## config.mk

```make
export PLATFORM = asap7
export DESIGN_NAME = axiline_vec_loader
export DESIGN_NICKNAME = d
export VERILOG_FILES = /design/src/rtl/axiline_vec_loader.sv
export SDC_FILE = /design/constraint.sdc
export NUM_CORES = 1
export LEC_CHECK = 0
export ABC_AREA = 1
export BUFFER_PORTS_ARGS = -buffer_cell BUFx4_ASAP7_75t_R
export CELL_PAD_IN_SITES_DETAIL_PLACEMENT = 2
export CELL_PAD_IN_SITES_GLOBAL_PLACEMENT = 2
export CORE_ASPECT_RATIO = 1.75
export CORE_MARGIN = 1.5
export CORE_UTILIZATION = 33
export CORNER = TC
export DETAILED_ROUTE_END_ITERATION = 12
export MAX_ROUTING_LAYER = M5
export PLACE_DENSITY_LB_ADDON = 0.12
export SYNTH_ARGS = -nofsm -noshare
export SYNTH_HDL_FRONTEND = slang
export SYNTH_SLANG_ARGS = --single-unit
```

## constraint.sdc

```tcl
# times in ps, capacitances in fF
create_clock -name clk -period 260 [get_ports clk]
set_clock_uncertainty 15 [all_clocks]
set_input_delay 13 -clock clk [delete_from_list [all_inputs] [get_ports clk]]
set_output_delay 13 -clock clk [all_outputs]
set_load 2 [all_outputs]
```

## src/rtl/axiline_vec_loader.sv

```systemverilog
// Packs a frame of (x, w) element beats into wide lane vectors for the Axiline SGD datapath.
// Latency: vector valid the cycle after the in_last beat; backpressure holds the vector and stalls input.
// Optional AXL_LOADER_VCNT_EN adds a saturating count of delivered vectors (vec_count).
module axiline_vec_loader #(
    parameter int bitwidth    = 8,
    parameter int size        = 18,
    parameter int cntBitwidth = 5
) (
    input  logic                     clk,
    input  logic                     rst,
    input  logic                     in_valid,
    output logic                     in_ready,
    input  logic [bitwidth-1:0]      in_x,
    input  logic [bitwidth-1:0]      in_w,
    input  logic                     in_last,
    output logic                     out_valid,
    input  logic                     out_ready,
    output logic [bitwidth*size-1:0] data_out_x,
    output logic [bitwidth*size-1:0] data_out_w,
    output logic                     err_short,
`ifdef AXL_LOADER_VCNT_EN
    output logic                     err_long,
    output logic [15:0]              vec_count
`else
    output logic                     err_long
`endif
);

    typedef enum logic [1:0] {
        S_FILL = 2'd0,
        S_FULL = 2'd1,
        S_DROP = 2'd2
    } state_t;

    localparam logic [cntBitwidth-1:0] LAST_LANE = cntBitwidth'(size - 1);

    state_t                    r_state;
    state_t                    w_state_nxt;
    logic [cntBitwidth-1:0]    r_cnt;
    logic [bitwidth*size-1:0]  r_data_x;
    logic [bitwidth*size-1:0]  r_data_w;
    logic                      r_err_short;
    logic                      r_err_long;

    logic w_accept;
    logic w_out_hs;
    logic w_cnt_last;

    assign w_accept   = in_valid & in_ready;
    assign w_out_hs   = out_valid & out_ready;
    assign w_cnt_last = (r_cnt == LAST_LANE);

    always_ff @(posedge clk) begin
        if (!rst) begin
            r_state <= S_FILL;
        end else begin
            r_state <= w_state_nxt;
        end
    end

    always_comb begin
        w_state_nxt = r_state;
        case (r_state)
            S_FILL: begin
                if (w_accept && in_last) begin
                    w_state_nxt = S_FULL;
                end else if (w_accept && w_cnt_last) begin
                    w_state_nxt = S_DROP;
                end
            end
            S_DROP: begin
                if (w_accept && in_last) begin
                    w_state_nxt = S_FULL;
                end
            end
            S_FULL: begin
                if (w_out_hs) begin
                    w_state_nxt = S_FILL;
                end
            end
            default: w_state_nxt = S_FILL;
        endcase
    end

    // in_ready is masked by reset so no beat is taken while the block is being cleared.
    always_comb begin
        in_ready  = rst & (r_state != S_FULL);
        out_valid = (r_state == S_FULL);
    end

    always_ff @(posedge clk) begin
        if (!rst) begin
            r_cnt       <= '0;
            r_data_x    <= '0;
            r_data_w    <= '0;
            r_err_short <= 1'b0;
            r_err_long  <= 1'b0;
        end else begin
            r_err_short <= 1'b0;
            r_err_long  <= 1'b0;
            if (w_out_hs) begin
                r_cnt    <= '0;
                r_data_x <= '0;
                r_data_w <= '0;
            end else if (w_accept && (r_state == S_FILL)) begin
                for (int i = 0; i < size; i++) begin
                    if (r_cnt == cntBitwidth'(i)) begin
                        r_data_x[i*bitwidth +: bitwidth] <= in_x;
                        r_data_w[i*bitwidth +: bitwidth] <= in_w;
                    end
                end
                if (!in_last && !w_cnt_last) begin
                    r_cnt <= r_cnt + 1'b1;
                end
                r_err_short <= in_last & ~w_cnt_last;
                r_err_long  <= ~in_last & w_cnt_last;
            end
        end
    end

    assign data_out_x = r_data_x;
    assign data_out_w = r_data_w;
    assign err_short  = r_err_short;
    assign err_long   = r_err_long;

`ifdef AXL_LOADER_VCNT_EN
    logic [15:0] r_vec_count;

    always_ff @(posedge clk) begin
        if (!rst) begin
            r_vec_count <= '0;
        end else if (w_out_hs && (r_vec_count != 16'hFFFF)) begin
            r_vec_count <= r_vec_count + 16'd1;
        end
    end

    assign vec_count = r_vec_count;
`endif

endmodule

```

; Yosys cells after proc, flatten, opt, wreduce, memory -nomap -nowiden
; Cells that the tools add are included.
[word_totals]
regBits = 297
wordCells = 108
[op_classes]
addsub = 1
n_eq_ne = 23
mux = 5
n_bitwise = 9
n_reduce_logical = 30
[ops]
columns = op, n
row1 = "5-bit by 4-bit == test with 1-bit output, second input constant", 8
row2 = 2-bit AND reduction, 19
row3 = "5-bit by 3-bit == test with 1-bit output, second input constant", 4
row4 = "5-bit by 2-bit == test with 1-bit output, second input constant", 2
row5 = "5-bit == test, second input constant", 2
row6 = 2-bit 2-to-1 mux, 4
row7 = 2-bit one-hot mux with 3 select lines, 1
row8 = "5-bit by 1-bit adder with 5-bit output, second input constant", 1
row9 = 1-bit AND, 5
row10 = "5-bit by 1-bit == test with 1-bit output, second input constant", 1
row11 = 5-bit logical NOT, 1
row12 = 1-bit logical AND, 4
row13 = "2-bit by 1-bit != test with 1-bit output, second input constant", 2
row14 = 1-bit NOT, 4
row15 = "3-bit != test, second input constant", 1
row16 = 3-bit AND reduction, 1
row17 = 3-bit OR reduction, 1
row18 = "2-bit by 1-bit == test with 1-bit output, second input constant", 1
row19 = "2-bit == test, second input constant", 1
row20 = 1-bit logical NOT, 2
row21 = 2-bit logical NOT, 1
row22 = "2-bit != test, second input constant", 1
row23 = 2-bit OR reduction, 1

; Logic depth before layout (Yosys ltp)
[depth]
word_depth = 7
ltp_mapped = 9

; Least setup slack after synthesis
; OpenSTA, ideal clock, no wires.
[synth_timing]
kind = flip-flop to flip-flop
from = register r_state[1]
to = register r_data_w[0], in the netlist data_out_w[0]
setup_time_ps = 18.0
arrival_time_ps = 245.6
required_time_ps = 227.0
setup_slack_ps = -18.6
path_stages_with_launch = 8
n_path_buf = 3
period_less_slack_ps = 278.6
path_cell_list = DFFHQNx1 -> AND4x1 -> BUFx6f -> BUFx12f -> NAND3x2 -> BUFx3 -> AOI21x1 -> OA21x2
[synth_between]
elab_chain_len = 5
word_cells_on_any_way = 9
cone_classes = eq/ne: 2 / bitwise: 3 / reduce/logical: 4
[synth_rtl]
columns = element, line_no
row1 = start: declaration, 37  ; state_t r_state;
row2 = start signal: assignment, 57  ; r_state <= w_state_nxt;
row3 = 2-bit by 1-bit != test with 1-bit output, 87  ; in_ready = rst & (r_state != S_FULL);
row4 = 1-bit AND, 87
row5 = 1-bit AND, 49  ; assign w_accept = in_valid & in_ready;
row6 = 1-bit logical AND, 105  ; end else if (w_accept && (r_state == S_FILL)) begin
row7 = 2-bit AND reduction (no source line), n/a
row8 = end signal: indexed assignment, 109  ; r_data_w[i*bitwidth +: bitwidth] <= in_w;
row9 = end: declaration, 41  ; logic [bitwidth*size-1:0] r_data_w;
; Parallel ways exist; a longest one is shown, timed or not.
; A chain may end at the register's enable or synchronous reset.

; Worst setup path after layout
[layout_timing]
from = register r_state[1]
to = register r_data_x[88], in the netlist data_out_x[88]
[layout_between]
elab_chain_len = 5
word_cells_on_any_way = 9
cone_classes = eq/ne: 2 / bitwise: 3 / reduce/logical: 4
[layout_rtl]
columns = element, line_no
row1 = 2-bit by 1-bit != test with 1-bit output, 87
row2 = 1-bit AND, 87
row3 = 1-bit AND, 49
row4 = 1-bit logical AND, 105
row5 = 2-bit AND reduction (no source line), n/a
row6 = end signal: indexed assignment, 108  ; r_data_x[i*bitwidth +: bitwidth] <= in_x;
row7 = end: declaration, 40  ; logic [bitwidth*size-1:0] r_data_x;
; Parallel ways exist; a longest one is shown, timed or not.

==> metrics.txt <==
routed vias roughly 13000; vias in the first global route 13030; IO Port Bufs 312; Yosys top cell area share 0.4546; fraction of layout cells with a size suffix above 1 0.4650; # DRC 0; hold_sp in_w[0]; IO Count ~310; Net Sw Power 0.6549 mW; FF-to-FF End data_out_x[88]; Post-DP Area approximately 230 um^2; syn_nets 1409; post-synthesis cell type count 28; status complete, but fails checks; Final Cycle Share 1.096; DR vias/cell about 6.6; Yosys Warn Count 1; Placer Congestion about 0.59; Pleak 287.7 nW; Clk network pwr share 0.384; kind of critical path reg -> reg; GR Util All Layers 0.1184; Synth area leaders DFFHQNx1 (45%), AOI21x1 (18%), OA21x2 (14%); most common cell after layout, fill and taps aside BUFx4; antenna cells 0; H-tree depth 1; num rows ~120; Hold Path Class in -> reg; Slew Limit Fails 0; Reg clk slew, reported paths approximately 19 ps; Worst Hold End data_out_w[48]; Worst VDD drop 4769 uV; MaxCap Viol Count 0; Top FF cell, synth DFFHQNx1; sw frac 0.2492; worst-margin pin slew 121.5 ps; worst setup margin -24.93 ps; Crit path largest cell delay 54 ps; DR pass1 iterations 3; Die Area 736.2 um^2; Seq/Total Area, Yosys 0.4546; area leader, netlist DFFHQNx1; Routed WL 5681 um; Synth Register Bits 297; Worst EP arrival 343 ps; synth-to-layout area growth 27.02%; post-detailed-route count of antenna-violating nets 0; reg-to-reg startpoint r_state[1]; CTS Sinks 297; root buf cell BUFx8; GRT Residual Overflow 0; power share of the sequential group 0.525; worst hold stages 7; crit path max fanout 19; CTS Buffer Depth 3; setup slack, reg-to-reg -25 ps; Max Clk Rate around 3500 MHz; # nets final about 1800; Data required, critical path 318 ps; commonest cells after routing, fill and taps aside BUFx4 (312), INVx1 (311), AOI21x1 (297), DFFHQNx1 (297), OA21x2 (259); initial core utilization 0.3324; CP cell instances BUFx3, NAND2x2, INVx3, AO21x2, BUFx6f, BUFx12f, AOI21x1, OA21x2; synthesized instance count 1388; Die W 21.16 um; total CTS buffers 17; Final Setup Violations 280; global-route wire length before repair 8296 um; Final HPWL DP slightly above 4000 um; CP bufs+invs 4; combinational share of power 0.091; Final Hold Viols 0; power density over cell area 10860 nW/um^2; design area 242.0 um^2; Power Total 2.628 mW; R2R cell count 8; Slew headroom 0.6202; total core area between 500 and 600 um^2; Top Family by Delay on Critical Path buffers and inverters; drt wl/cell 2.793 um; asr flop ratio synth 0; largest net degree at the start of global routing 26; Period minus WS final between 200 and 300 ps; area of the mapped netlist 190.5 um^2; Clk Latency, worst-skew pair about 88 ps; syn_area_per_cell around 0.14 um^2; Crit. End Element flop; initial detailed-routing violation count around 190; violated checks negative setup slack; RSZ-0062 raised after global routing yes; Worst setup SP type flop; slowest CP cell DFFHQNx1; Internal ~2.0 mW; Die Span Y about 35 um; Core Util, Final 0.4222; CTS tree built
worst min-delay path: stages:
cell and delay (ps):
BUFx2 15, BUFx4 26, INVx1 9, BUFx2 17
BUFx2 17, OR2x2 19, AOI21x1 8
area by class of cell:
type	instances	area (um^2)
fillers	3433	331.2
flip-flops and latches	297	86.61
multi-input cells	665	75.26
repair buffers	490	52.05
inverters	318	14.08
well taps	234	6.823
clock buffers	25	6.182
clock inverters	5	0.9914
per-stage QoR:
stage | setup slack [ps] | TNS (ps) | std cells | hold slack, ps
finish | -24.93 | -4347 | 2034 | 4.231
global route | -30.32 | -6400 | 2034 | 3.520
CTS | -20.29 | -4353 | 2030 | -37.51
detailed placement | -25.39 | -4556 | 1931 | 29.63
global placement | -19.28 | -3930 | 1931 | 29.62
floorplan | -12.94 | -2781 | 1388 | 1.090
synth_stat cells, types with 2 or more instances:
cell,count
OAI21x1,18
NAND3x1,2
OA21x2,259
INVx3,2
AND3x1,4
BUFx12f,30
INVx1,312
BUFx3,26
AOI21x1,297
NOR2x2,3
NAND2x1,24
BUFx4f,6
OR2x2,16
NAND2x2,3
AO21x1,2
BUFx6f,8
AND2x2,5
INVx2,3
BUFx2,38
NAND3x2,15
NOR2x1,10
DFFHQNx1,297
XOR2x2,3
worst max-delay path by stage:
| stage | cells past startpoint | from | slack [ps] | to |
|---|---|---|---|---|
| 6_report | 8 | r_state[1] | -25 | data_out_x[88] |
| 5_1_grt | 8 | r_state[0] | -30 | data_out_w[84] |
| 4_1_cts | 8 | r_state[0] | -20 | data_out_w[24] |
| 3_5_place_dp | 6 | r_state[0] | -25 | data_out_w[69] |
| 3_3_place_gp | 8 | r_state[1] | -19 | data_out_x[88] |
| 2_1_floorplan | 7 | r_state[1] | -13 | data_out_x[46] |
registers in the layout (all words and copies together) (netlist names):
signal,flops
data_out_w,144
data_out_x,144
r_cnt,5
r_state,2
err_long,1
err_short,1
power groups by stage:
stage          sequential (mW)  combinational [mW]  clock (mW)
6_report                  1.38               0.238        1.01
5_1_grt                   1.38               0.250        1.07
4_1_cts                   1.38               0.243        1.03
3_5_place_dp              1.43               0.213           0
3_3_place_gp              1.43               0.212           0
2_1_floorplan             1.43               0.170           0
kinds of logic after synthesis:
group	after synthesis	synth area share
AND/OR/NAND/NOR	85	0.05847
XOR/XNOR	3	0.002525
AO/OA/AOI/OAI	577	0.3331
flip-flops	297	0.4546
buffers and inverters	426	0.1514
layer usage:
layer / wire [um] / global-route usage / up-vias
M2: 2297 / 0.1987 / 7576
M5: 147 / 0.01800 / 0
M7: 0 / - / -
M4: 440 / 0.03327 / 130
M3: 2796 / 0.1912 / 526
M1: - / - / 5137
M6: 0 / - / 0
what timing repair did:
item,in CTS,in global routing
setup buffers,8,0
hold buffers,51,2
cloned,10,2
resized for setup,47,4
endpoints found under the hold margin,297,16
setup endpoints to repair,291,294
pin swaps,7,1
No activity file was read; power rests on OpenSTA's default activity.
